--- src/rtl/dcm_lock_supervisor.sv ---
// Supervises a DCM: pulses its reset, waits for a filtered lock, then watches
// LOCKED and a monitored-clock toggle; retries a bounded number of times before faulting.
`timescale 1ns/1ps
module dcm_lock_supervisor #(
  parameter int RST_PULSE_CYCLES = 128,
  parameter int LOCK_TIMEOUT     = 4096,
  parameter int LOCK_FILTER      = 16,
  parameter int TOGGLE_TIMEOUT   = 64,
  parameter int MAX_RETRIES      = 8
) (
  input  logic       wb_clk_master_in,
  input  logic       RESET,
  input  logic       LOCKED,
  input  logic       CLK_MON,
  output logic       DCM_RST,
  output logic       READY,
  output logic       FAULT,
  output logic [3:0] RETRY_CNT
);

  localparam int RW = $clog2(RST_PULSE_CYCLES + 1);
  localparam int TW = $clog2(LOCK_TIMEOUT + 1);
  localparam int FW = $clog2(LOCK_FILTER + 1);
  localparam int GW = $clog2(TOGGLE_TIMEOUT + 1);

  localparam logic [RW-1:0] RST_LAST     = RW'(RST_PULSE_CYCLES - 1);
  localparam logic [TW-1:0] TIMER_LAST   = TW'(LOCK_TIMEOUT - 1);
  localparam logic [FW-1:0] FILTER_DONE  = FW'(LOCK_FILTER);
  localparam logic [GW-1:0] TOGGLE_LIMIT = GW'(TOGGLE_TIMEOUT);
  localparam logic [3:0]    RETRY_LIMIT  = 4'(MAX_RETRIES);

  typedef enum logic [1:0] {
    S_RST       = 2'd0,
    S_WAIT_LOCK = 2'd1,
    S_RUN       = 2'd2,
    S_FAULT     = 2'd3
  } state_t;

  state_t        state;
  logic          lock_ff1, locked_s;
  logic          mon_ff1, mon_ff2, mon_ff3;
  logic          mon_edge;
  logic [RW-1:0] rst_cnt;
  logic [TW-1:0] timer;
  logic [FW-1:0] filter;
  logic [GW-1:0] toggle_cnt;
  logic [3:0]    retry_next;
  logic          attempt_fail;

  always_ff @(posedge wb_clk_master_in) begin
    if (RESET) begin
      lock_ff1 <= 1'b0;
      locked_s <= 1'b0;
      mon_ff1  <= 1'b0;
      mon_ff2  <= 1'b0;
      mon_ff3  <= 1'b0;
    end else begin
      lock_ff1 <= LOCKED;
      locked_s <= lock_ff1;
      mon_ff1  <= CLK_MON;
      mon_ff2  <= mon_ff1;
      mon_ff3  <= mon_ff2;
    end
  end

  assign mon_edge   = mon_ff2 ^ mon_ff3;
  assign retry_next = (RETRY_CNT == 4'hF) ? RETRY_CNT : RETRY_CNT + 4'd1;

  // A completed filter takes priority over a timeout landing on the same edge.
  always_comb begin
    attempt_fail = 1'b0;
    case (state)
      S_WAIT_LOCK: attempt_fail = (filter != FILTER_DONE) && (timer == TIMER_LAST);
      S_RUN:       attempt_fail = !locked_s || (toggle_cnt == TOGGLE_LIMIT);
      default:     attempt_fail = 1'b0;
    endcase
  end

  always_ff @(posedge wb_clk_master_in) begin
    if (RESET) begin
      state      <= S_RST;
      DCM_RST    <= 1'b1;
      READY      <= 1'b0;
      FAULT      <= 1'b0;
      RETRY_CNT  <= 4'd0;
      rst_cnt    <= '0;
      timer      <= '0;
      filter     <= '0;
      toggle_cnt <= '0;
    end else if (attempt_fail) begin
      RETRY_CNT <= retry_next;
      READY     <= 1'b0;
      if (retry_next >= RETRY_LIMIT) begin
        state   <= S_FAULT;
        DCM_RST <= 1'b0;
        FAULT   <= 1'b1;
      end else begin
        state   <= S_RST;
        DCM_RST <= 1'b1;
        rst_cnt <= '0;
      end
    end else begin
      case (state)
        S_RST: begin
          if (rst_cnt == RST_LAST) begin
            state   <= S_WAIT_LOCK;
            DCM_RST <= 1'b0;
            timer   <= '0;
            filter  <= '0;
          end else begin
            rst_cnt <= rst_cnt + RW'(1);
          end
        end
        S_WAIT_LOCK: begin
          if (filter == FILTER_DONE) begin
            state      <= S_RUN;
            READY      <= 1'b1;
            toggle_cnt <= '0;
          end else begin
            timer  <= timer + TW'(1);
            filter <= locked_s ? filter + FW'(1) : '0;
          end
        end
        S_RUN: begin
          toggle_cnt <= mon_edge ? '0 : toggle_cnt + GW'(1);
        end
        S_FAULT: begin
          DCM_RST <= 1'b0;
          READY   <= 1'b0;
          FAULT   <= 1'b1;
        end
      endcase
    end
  end

endmodule

--- config.mk ---
export PLATFORM = ihp-sg13g2
export DESIGN_NAME = dcm_lock_supervisor
export DESIGN_NICKNAME = d
export VERILOG_FILES = /design/src/rtl/dcm_lock_supervisor.sv
export SDC_FILE = /design/constraint.sdc
export NUM_CORES = 1
export LEC_CHECK = 0
export BUFFER_PORTS_ARGS = -buffer_cell sg13g2_buf_2
export CAP_MARGIN = 20
export CORE_UTILIZATION = 50
export CTS_CLUSTER_DIAMETER = 200
export DETAILED_ROUTE_END_ITERATION = 8
export HOLD_SLACK_MARGIN = 0.12
export PLACE_DENSITY_LB_ADDON = 0.3
export SKIP_CTS_REPAIR_TIMING = 1
export SYNTH_ARGS = -nofsm -noshare
export SYNTH_HDL_FRONTEND = slang
export SYNTH_SLANG_ARGS = --single-unit
export TNS_END_PERCENT = 30
--- constraint.sdc ---
create_clock -name wb_clk_master_in -period 2.1 [get_ports wb_clk_master_in]
set_input_delay 0.315 -clock wb_clk_master_in [delete_from_list [all_inputs] [get_ports wb_clk_master_in]]
set_output_delay 0.315 -clock wb_clk_master_in [all_outputs]
set_load 0.005 [all_outputs]
==> flow_summary.ini, run 1 <==
[clocking]
tritoncts = done
cts_num_sinks = 47
clkLatencyLatePin_ns = 0.24
root_buffer = buf_4
h-tree-depth = 3
numCtsBuffers = 9
ctsLongestPathBuffers = 2
clk_pin_slew_worst_paths_ns = 0.05

[synth]
ys_warn_count = 1
yosys.area.top_type = dfrbpq_1
muxShareOfSynthArea_pct = 1.54
syn_inst = 298
synthesis.area_mm2 = 0.00472
synth_top_area_share_pct = 48.8
synthXorXnorAreaFrac_pct = 0.308
synth_comb_area_leader = simple AND/OR/NAND/NOR gates
ys_types = 31
synth-compound-area-share_pct = 15.8
ys_seq_elements = 47
ys_seq_area_share_pct = 48.8
synth.area.top_cells = dfrbpq_1 49%, a21oi_1 7.1%, o21ai_1 6.7%, nand2_1 3.7%, nor2_1 3.5%
synth_area_per_cell_um2 = 15.8
yosys.area_share.simple_pct = 28.4

[sta]
holdWs_ns = 0.225
fin_skew_ns = 0.00531
fmax_mhz = 574
relSlewSlack_pct = 84.5
hold_violations = 0
fin_crit_ns = 1.74
drv_slew = 0
fin_crit_sh_pct = 83.0
worst_pin_slew_ns = 0.389
drv_fanout = 0
tns_ns = 0
grt_setup_unrepaired = false
layout_setup_ws_ns = 0.358
final-setup-viol-count = 0

[floorplanning]
fp.coreArea_mm2 = 0.00912
fp.dieH_um = 132
io_pins = 11
start_util_pct = 51.7
taps = 0
die-area_mm2 = 0.0175
die-width_um = 132
rows = 25

[critical_path]
cp_max_fo = 7
cp_data_required_time_ns = 2.20
r2r_cells = 8
critPathKind = reg -> reg
r2r-start = timer[0]$_SDFFE_PP0P_
crit_path_start_kind = register
crit_arrival_ns = 1.85
r2r_end = RETRY_CNT[2]$_SDFFE_PP0P_
endpoint_kind = register
ff2ff_setup_slack_ns = 0.36

[layout]
layout_common_cells = 47 x dfrbpq_1, 47 x tiehi, 37 x a21oi_1
drive_gt1_share_pct = 6.27
syn_to_final_growth_pct = 10.5
antennaDiodeCount = 0
finalNetCount = 372
finalCoreUtilization_pct = 57.2

[worst_hold_path]
min_from = LOCKED
hold_path_class = in -> reg
min_path_cells = 2
whs_endpoint = lock_ff1$_SDFF_PP0_

[placed_design]
io_buffer_count = 10
pre_cts_ws_ns = 0.395
gp_congestion = 0.449
place_hpwl_um = 5310

[power_and_ir_drop]
ir_worst_vdd_mv = 2.81
p_leak_nw = 259
powerDensity_mw_per_mm2 = 326
power.share.clock_pct = 20.9
switchingPower_w = 0.000276
pwr-share-seq_pct = 73.1
total_power_w = 0.00170
swShare_pct = 16.3
p_int_w = 0.00142
pwr-share-comb_pct = 6.0

[routing]
vias_per_cell = 5.86
wire_per_inst_um = 19.4
drtIter0Drc = 109
first_pass_iters = 4
ant_nets = 0
routed_wl_um = 7120
via_count = 2150
drc = 0

[grt]
grt.total_usage_pct = 6.11
grt_max_degree = 9
antenna_found_initial = 0
grt_overflow = 0
grt_pass1_wl_um = 12200
grt_pass1_vias = 2106

[status]
status = finished clean

[run]
maxCapViolations = 0
[through the flow]
stage,std cells,cell area [um^2]
after floorplan,344,5050
after global placement,357,5080
after detailed placement,357,5080
after CTS,367,5210
after global routing,367,5210
final,367,5210
[synth_stat cells]
cell type	instances
buf_1	7
or3_1	5
buf_8	3
nor2b_1	15
xnor2_1	1
a21o_1	4
nand2_1	24
tiehi	1
nor4_2	2
nor2_1	23
or4_1	5
a221oi_1	1
a22oi_1	1
and4_1	3
nand4_1	7
o21ai_1	35
a21oi_1	37
nand2b_1	5
mux2_1	4
nor4_1	4
nor2b_2	1
buf_16	1
nand3b_1	5
a21o_2	1
dfrbpq_1	47
nor3_1	13
nand3_1	12
inv_1	13
or2_1	2
and3_1	2
and2_1	14
[worst max path at each step]
stage,from,end,slack [ns],depth (start not counted)
2_1_floorplan,timer[0]$_SDFFE_PP0P_,timer[10]$_SDFFE_PP0P_,0.64,9
3_3_place_gp,timer[0]$_SDFFE_PP0P_,RETRY_CNT[2]$_SDFFE_PP0P_,0.43,8
3_5_place_dp,timer[0]$_SDFFE_PP0P_,RETRY_CNT[2]$_SDFFE_PP0P_,0.39,8
4_1_cts,timer[0]$_SDFFE_PP0P_,RETRY_CNT[2]$_SDFFE_PP0P_,0.36,8
5_1_grt,timer[0]$_SDFFE_PP0P_,RETRY_CNT[2]$_SDFFE_PP0P_,0.18,8
6_report,timer[0]$_SDFFE_PP0P_,RETRY_CNT[2]$_SDFFE_PP0P_,0.36,8
[power groups by stage]
stage          Combinational [W]  Sequential [W]  Clock, W
5_1_grt                 0.000116         0.00124  0.000406
2_1_floorplan          0.0000908         0.00125         0
3_5_place_dp           0.0000999         0.00126         0
3_3_place_gp           0.0000989         0.00126         0
4_1_cts                 0.000100         0.00124  0.000368
6_report                0.000102         0.00124  0.000354
[per-layer routing]
layer | track usage, % | vias up | wire [um]
Metal1 | - | 1182 | -
Metal2 | 16.4 | 920 | 4040
Metal3 | 8.95 | 48 | 2920
Metal4 | 0 | 0 | 158
Metal5 | 0 | - | 0
[final cells by class]
| type | instances | area, um^2 |
|---|---|---|
| fill | 505 | 3900 |
| multi-input combinational | 226 | 2170 |
| timing repair buffer | 24 | 192 |
| sequential | 47 | 2300 |
| clock buffer | 9 | 131 |
| tie | 47 | 341 |
| clock inverter | 1 | 5.44 |
| inverter | 13 | 70.8 |
[critical path, cell delays in order, from the launching register on]
cell and delay, ns:
dfrbpq_1 0.24, and4_1 0.24, nand4_1 0.19, nor4_2 0.28, buf_1 0.16, a21o_2 0.13, buf_1 0.15, nand3_1 0.10
a221oi_1 0.12
[flip-flops by register name (all words and copies together) (netlist names)]
register    cells
filter          5
locked_s        1
toggle_cnt      7
DCM_RST         1
READY           1
mon_ff3         1
timer          13
RETRY_CNT       4
state           2
lock_ff1        1
mon_ff2         1
rst_cnt         8
FAULT           1
mon_ff1         1
[kinds of logic (layout without fill, tap and decap cells)]
logic type / Yosys count / in the layout
compound gates: 79 / 79
xor+xnor: 1 / 1
buf+inv: 24 / 47
flops: 47 / 47
mux: 4 / 4
other cells: 1 / 47
simple gates: 142 / 142
Power figures use the tool's default switching activity.
==> run 2: changes to the inputs <==
==> constraint.sdc (replaced) <==
create_clock -name wb_clk_master_in -period 1.8 [get_ports wb_clk_master_in]
set_input_delay 0.27 -clock wb_clk_master_in [delete_from_list [all_inputs] [get_ports wb_clk_master_in]]
set_output_delay 0.27 -clock wb_clk_master_in [all_outputs]
set_load 0.005 [all_outputs]
==> run 2 against run 1 <==
  * Die area unchanged
  * Sequential power is 17% higher
  * Register-to-register slack lost 0.23 ns
  * Setup slack got worse by 0.23 ns
  * Via count is 3.3% higher
  * Global-route usage rose by 0.058 points
  * Hold slack worse by 0.035 ns
==> flow_summary.ini, run 2 (synthesis results as in run 1) <==
[sta]
drv_slew = 0
drv_fanout = 0
holdWs_ns = 0.191
fmax_mhz = 599
fin_skew_ns = 0.00635
layout_setup_ws_ns = 0.129
fin_crit_ns = 1.67
fin_crit_sh_pct = 92.8
relSlewSlack_pct = 83.5
hold_violations = 0
tns_ns = 0
grt_setup_unrepaired = false
worst_pin_slew_ns = 0.414
final-setup-viol-count = 0

[critical_path]
endpoint_kind = register
ff2ff_setup_slack_ns = 0.13
crit_path_start_kind = register
cp_max_fo = 8
endpoint = timer[3]$_SDFFE_PP0P_
startpoint = timer[0]$_SDFFE_PP0P_
r2r-start = timer[0]$_SDFFE_PP0P_
crit_arrival_ns = 1.78
r2r_cells = 7
cp_data_required_time_ns = 1.91
critPathKind = reg -> reg
r2r_end = timer[3]$_SDFFE_PP0P_

[run]
maxCapViolations = 0

[grt]
grt_overflow = 0
grt.total_usage_pct = 6.16
antenna_found_initial = 0
grt_max_degree = 9
grt_pass1_wl_um = 12300
grt_pass1_vias = 2146

[routing]
first_pass_iters = 4
wire_per_inst_um = 20.4
drtIter0Drc = 180
drc = 0
ant_nets = 0
routed_wl_um = 7510
via_count = 2222
vias_per_cell = 6.02

[floorplanning]
die-area_mm2 = 0.0175
start_util_pct = 51.7
fp.coreArea_mm2 = 0.00912
taps = 0
rows = 25
io_pins = 11
fp.dieH_um = 132
die-width_um = 132

[layout]
n_fill_cell = 498
max_flop_register = timer
finalNetCount = 374
final_cell_area_mm2 = 0.00523
layout_common_cells = 47 x dfrbpq_1, 47 x tiehi, 37 x a21oi_1
register_area_mm2 = 0.00230
multiInputGateArea_mm2 = 0.00217
top_regs = timer x13, rst_cnt x8, toggle_cnt x7
largest_reg_flops = 13
drive_gt1_share_pct = 6.23
syn_to_final_growth_pct = 10.8
antennaDiodeCount = 0
stdcell_count = 369

[placed_design]
io_buffer_count = 10
dp.cells = 359
gp_congestion = 0.451
place_area_mm2 = 0.00509
place_hpwl_um = 5710
pre_cts_ws_ns = 0.186

[clocking]
cts_num_sinks = 47
tritoncts = done
numCtsBuffers = 9
ctsLongestPathBuffers = 2
clkLatencyLatePin_ns = 0.23
h-tree-depth = 3
clk_pin_slew_worst_paths_ns = 0.05
root_buffer = buf_4

[power_and_ir_drop]
ir_worst_vdd_mv = 11.2
powerDensity_mw_per_mm2 = 379
p_leak_nw = 261

[worst_hold_path]
hold_path_class = in -> reg
min_path_cells = 2
min_from = LOCKED

[status]
status = finished clean
run 2: cell count changes in the layout (fill, tap and decap cells not counted), sizes merged:
| cell | before | now |
|---|---|---|
| buf | 33 | 35 |
run 2: metrics by stage:
stage / utilization (%) / total power (W)
floorplan: - / 0.00157
global placement: 55.8 / 0.00158
detailed placement: 55.8 / 0.00158
CTS: 57.3 / 0.00199
global route: 57.3 / 0.00205
finish: 57.3 / 0.00198
run 2: worst max-delay path, stage by stage (launching register included):
cell and delay (ns):
dfrbpq_1 0.24, and4_1 0.24, nand4_1 0.19, nor4_2 0.27, or3_1 0.24, buf_1 0.19
or3_1 0.12, a21oi_1 0.06
run 2: layer usage:
layer | routed length, um | track usage [%] | part of all wire [%]
Metal2 | 4260 | 16.7 | 57
Metal3 | 3010 | 8.91 | 40
Metal4 | 238 | 0 | 3.2
Metal5 | 0 | 0 | 0
run 2: worst min path at each step:
stage | endpoint | slack (ns)
2_1_floorplan | locked_s$_SDFF_PP0_ | 0.25
3_3_place_gp | locked_s$_SDFF_PP0_ | 0.25
3_5_place_dp | mon_ff2$_SDFF_PP0_ | 0.25
4_1_cts | lock_ff1$_SDFF_PP0_ | 0.18
5_1_grt | lock_ff1$_SDFF_PP0_ | 0.16
6_report | lock_ff1$_SDFF_PP0_ | 0.19
run 2: power by group:
group,switching (W),internal (W)
Sequential,0.0000126,0.00143
Clock,0.000226,0.000186
Combinational,0.0000852,0.0000373
Total,0.000324,0.00166
run 2: layout make-up:
type	count	area share (%)
Clock buffer	9	2.50
Clock inverter	1	0.104
Inverter	13	1.35
Multi-Input combinational cell	226	41.5
Sequential cell	47	44.0
Tie cell	47	6.53
Timing Repair Buffer	26	3.96
==> run 3: changes to the inputs <==
--- a/config.mk
+++ b/config.mk
@@ -12,6 +12,7 @@
 export DETAILED_ROUTE_END_ITERATION = 8
 export HOLD_SLACK_MARGIN = 0.12
 export PLACE_DENSITY_LB_ADDON = 0.3
+export REMOVE_ABC_BUFFERS = 1
 export SKIP_CTS_REPAIR_TIMING = 1
 export SYNTH_ARGS = -nofsm -noshare
 export SYNTH_HDL_FRONTEND = slang
==> run 3 against run 2 <==
  * Clock-buffer cell count is the same
  * Critical path depth unchanged
  * Hold slack lost 0.0089 ns
  * First-iteration DRC count down 31%
  * Clock power about the same
  * Critical path type unchanged
==> flow_summary.ini, run 3 (synthesis results as in run 1) <==
[routing]
drtIter0Drc = 125
wire_per_inst_um = 19.7
ant_nets = 0
first_pass_iters = 4
via_count = 2226
wl_metal4_um = 150
routed-wl-metal3_um = 3250
drc = 0
vias_per_cell = 6.02
drt-metal2-wl_um = 3870
routed_wl_um = 7280

[layout]
largest_reg_flops = 13
top_regs = timer x13, rst_cnt x8, toggle_cnt x7
syn_to_final_growth_pct = 11.0
antennaDiodeCount = 0
drive_gt1_share_pct = 6.22
stdcell_count = 370
n_fill_cell = 534
finalNetCount = 375
max_flop_register = timer
layout_common_cells = 47 x dfrbpq_1, 47 x tiehi, 37 x a21oi_1

[worst_hold_path]
min_from = LOCKED
min_path_cells = 2
hold_path_class = in -> reg
whs_endpoint = lock_ff1$_SDFF_PP0_

[sta]
tns_ns = 0
relSlewSlack_pct = 87.1
fmax_mhz = 635
fin_crit_ns = 1.57
worst_pin_slew_ns = 0.324
final-setup-viol-count = 0
hold_violations = 0
fin_skew_ns = 0.00514
fin_crit_sh_pct = 87.5
drv_fanout = 0
grt_setup_unrepaired = false
drv_slew = 0

[critical_path]
r2r-start = timer[0]$_SDFFE_PP0P_
cp_data_required_time_ns = 1.91
crit_arrival_ns = 1.69
r2r_end = state[0]$_SDFFE_PP0P_
ff2ff_setup_slack_ns = 0.23
critPathKind = reg -> reg
endpoint_kind = register
r2r_cells = 7
crit_path_start_kind = register
cp_max_fo = 6

[clocking]
cts_num_sinks = 47
clk_pin_slew_worst_paths_ns = 0.05
h-tree-depth = 3
clkLatencyLatePin_ns = 0.23
tritoncts = done
numCtsBuffers = 9
root_buffer = buf_4
ctsLongestPathBuffers = 2

[grt]
grt_max_degree = 9
grt_overflow = 0
grt_pass1_vias = 2207
antenna_found_initial = 0
grt.total_usage_pct = 6.15
grt_pass1_wl_um = 12300

[run]
maxCapViolations = 0

[floorplanning]
rows = 25
die-area_mm2 = 0.0175
start_util_pct = 51.7
taps = 0
die-width_um = 132
fp.coreArea_mm2 = 0.00912
io_pins = 11
fp.dieH_um = 132

[power_and_ir_drop]
ir_worst_vdd_mv = 3.05
total_power_w = 0.00198
p_leak_nw = 253
powerDensity_mw_per_mm2 = 378

[placed_design]
io_buffer_count = 10
dp.cells = 360
place_hpwl_um = 5510
gp_congestion = 0.481

[status]
status = finished clean
[run 3: cell count changes in the layout (fill, tap and decap cells not counted), sizes merged]
cell  delta
buf      +1
[run 3: routing by layer]
| layer | GRT usage (%) | part of all wire, % | up-vias |
|---|---|---|---|
| Metal1 | - | - | 1189 |
| Metal2 | 15.7 | 53 | 1005 |
| Metal3 | 9.66 | 45 | 32 |
| Metal4 | 0 | 2.1 | 0 |
| Metal5 | 0 | 0 | - |
[run 3: how the worst max path moves through the flow]
stage | startpoint | to | slack [ns] | cells past startpoint
CTS | timer[0]$_SDFFE_PP0P_ | state[0]$_SDFFE_PP0P_ | 0.24 | 7
detailed placement | timer[0]$_SDFFE_PP0P_ | state[0]$_SDFFE_PP0P_ | 0.25 | 7
global route | timer[0]$_SDFFE_PP0P_ | state[0]$_SDFFE_PP0P_ | 0.07 | 7
finish | timer[0]$_SDFFE_PP0P_ | state[0]$_SDFFE_PP0P_ | 0.23 | 7
floorplan | timer[0]$_SDFFE_PP0P_ | timer[8]$_SDFFE_PP0P_ | 0.28 | 6
global placement | timer[7]$_SDFFE_PP0P_ | state[0]$_SDFFE_PP0P_ | 0.28 | 7
[run 3: power by group]
part	internal (W)	switching, W	total (W)
clock	0.000185	0.000224	0.000410
sequential	0.00143	0.0000153	0.00145
combinational	0.0000381	0.0000791	0.000117
total	0.00166	0.000318	0.00198
[run 3: layout make-up]
type / instances / area [um^2] / share of cell area (%)
Tie cell: 47 / 341 / 6.52
Clock inverter: 1 / 5.44 / 0.104
Clock buffer: 9 / 131 / 2.50
Multi-Input combinational cell: 226 / 2170 / 41.5
Sequential cell: 47 / 2300 / 44.0
Inverter: 13 / 70.8 / 1.35
Timing Repair Buffer: 27 / 214 / 4.09
[run 3: critical path, stage by stage, from the launching register on]
cell,delay (ns)
dfrbpq_1,0.24
and4_1,0.18
nand4_1,0.17
nor4_2,0.23
buf_1,0.18
a21oi_1,0.14
o21ai_1,0.22
o21ai_1,0.10
[run 3: per-stage QoR]
step / cell area, um^2 / hold slack [ns] / utilization (%) / setup WS [ns]
2_1_floorplan: 4880 / 0.243 / - / 0.285
3_3_place_gp: 5100 / 0.247 / 55.9 / 0.277
3_5_place_dp: 5100 / 0.255 / 55.9 / 0.250
4_1_cts: 5230 / 0.174 / 57.4 / 0.241
5_1_grt: 5230 / 0.159 / 57.4 / 0.0693
6_report: 5230 / 0.182 / 57.4 / 0.225
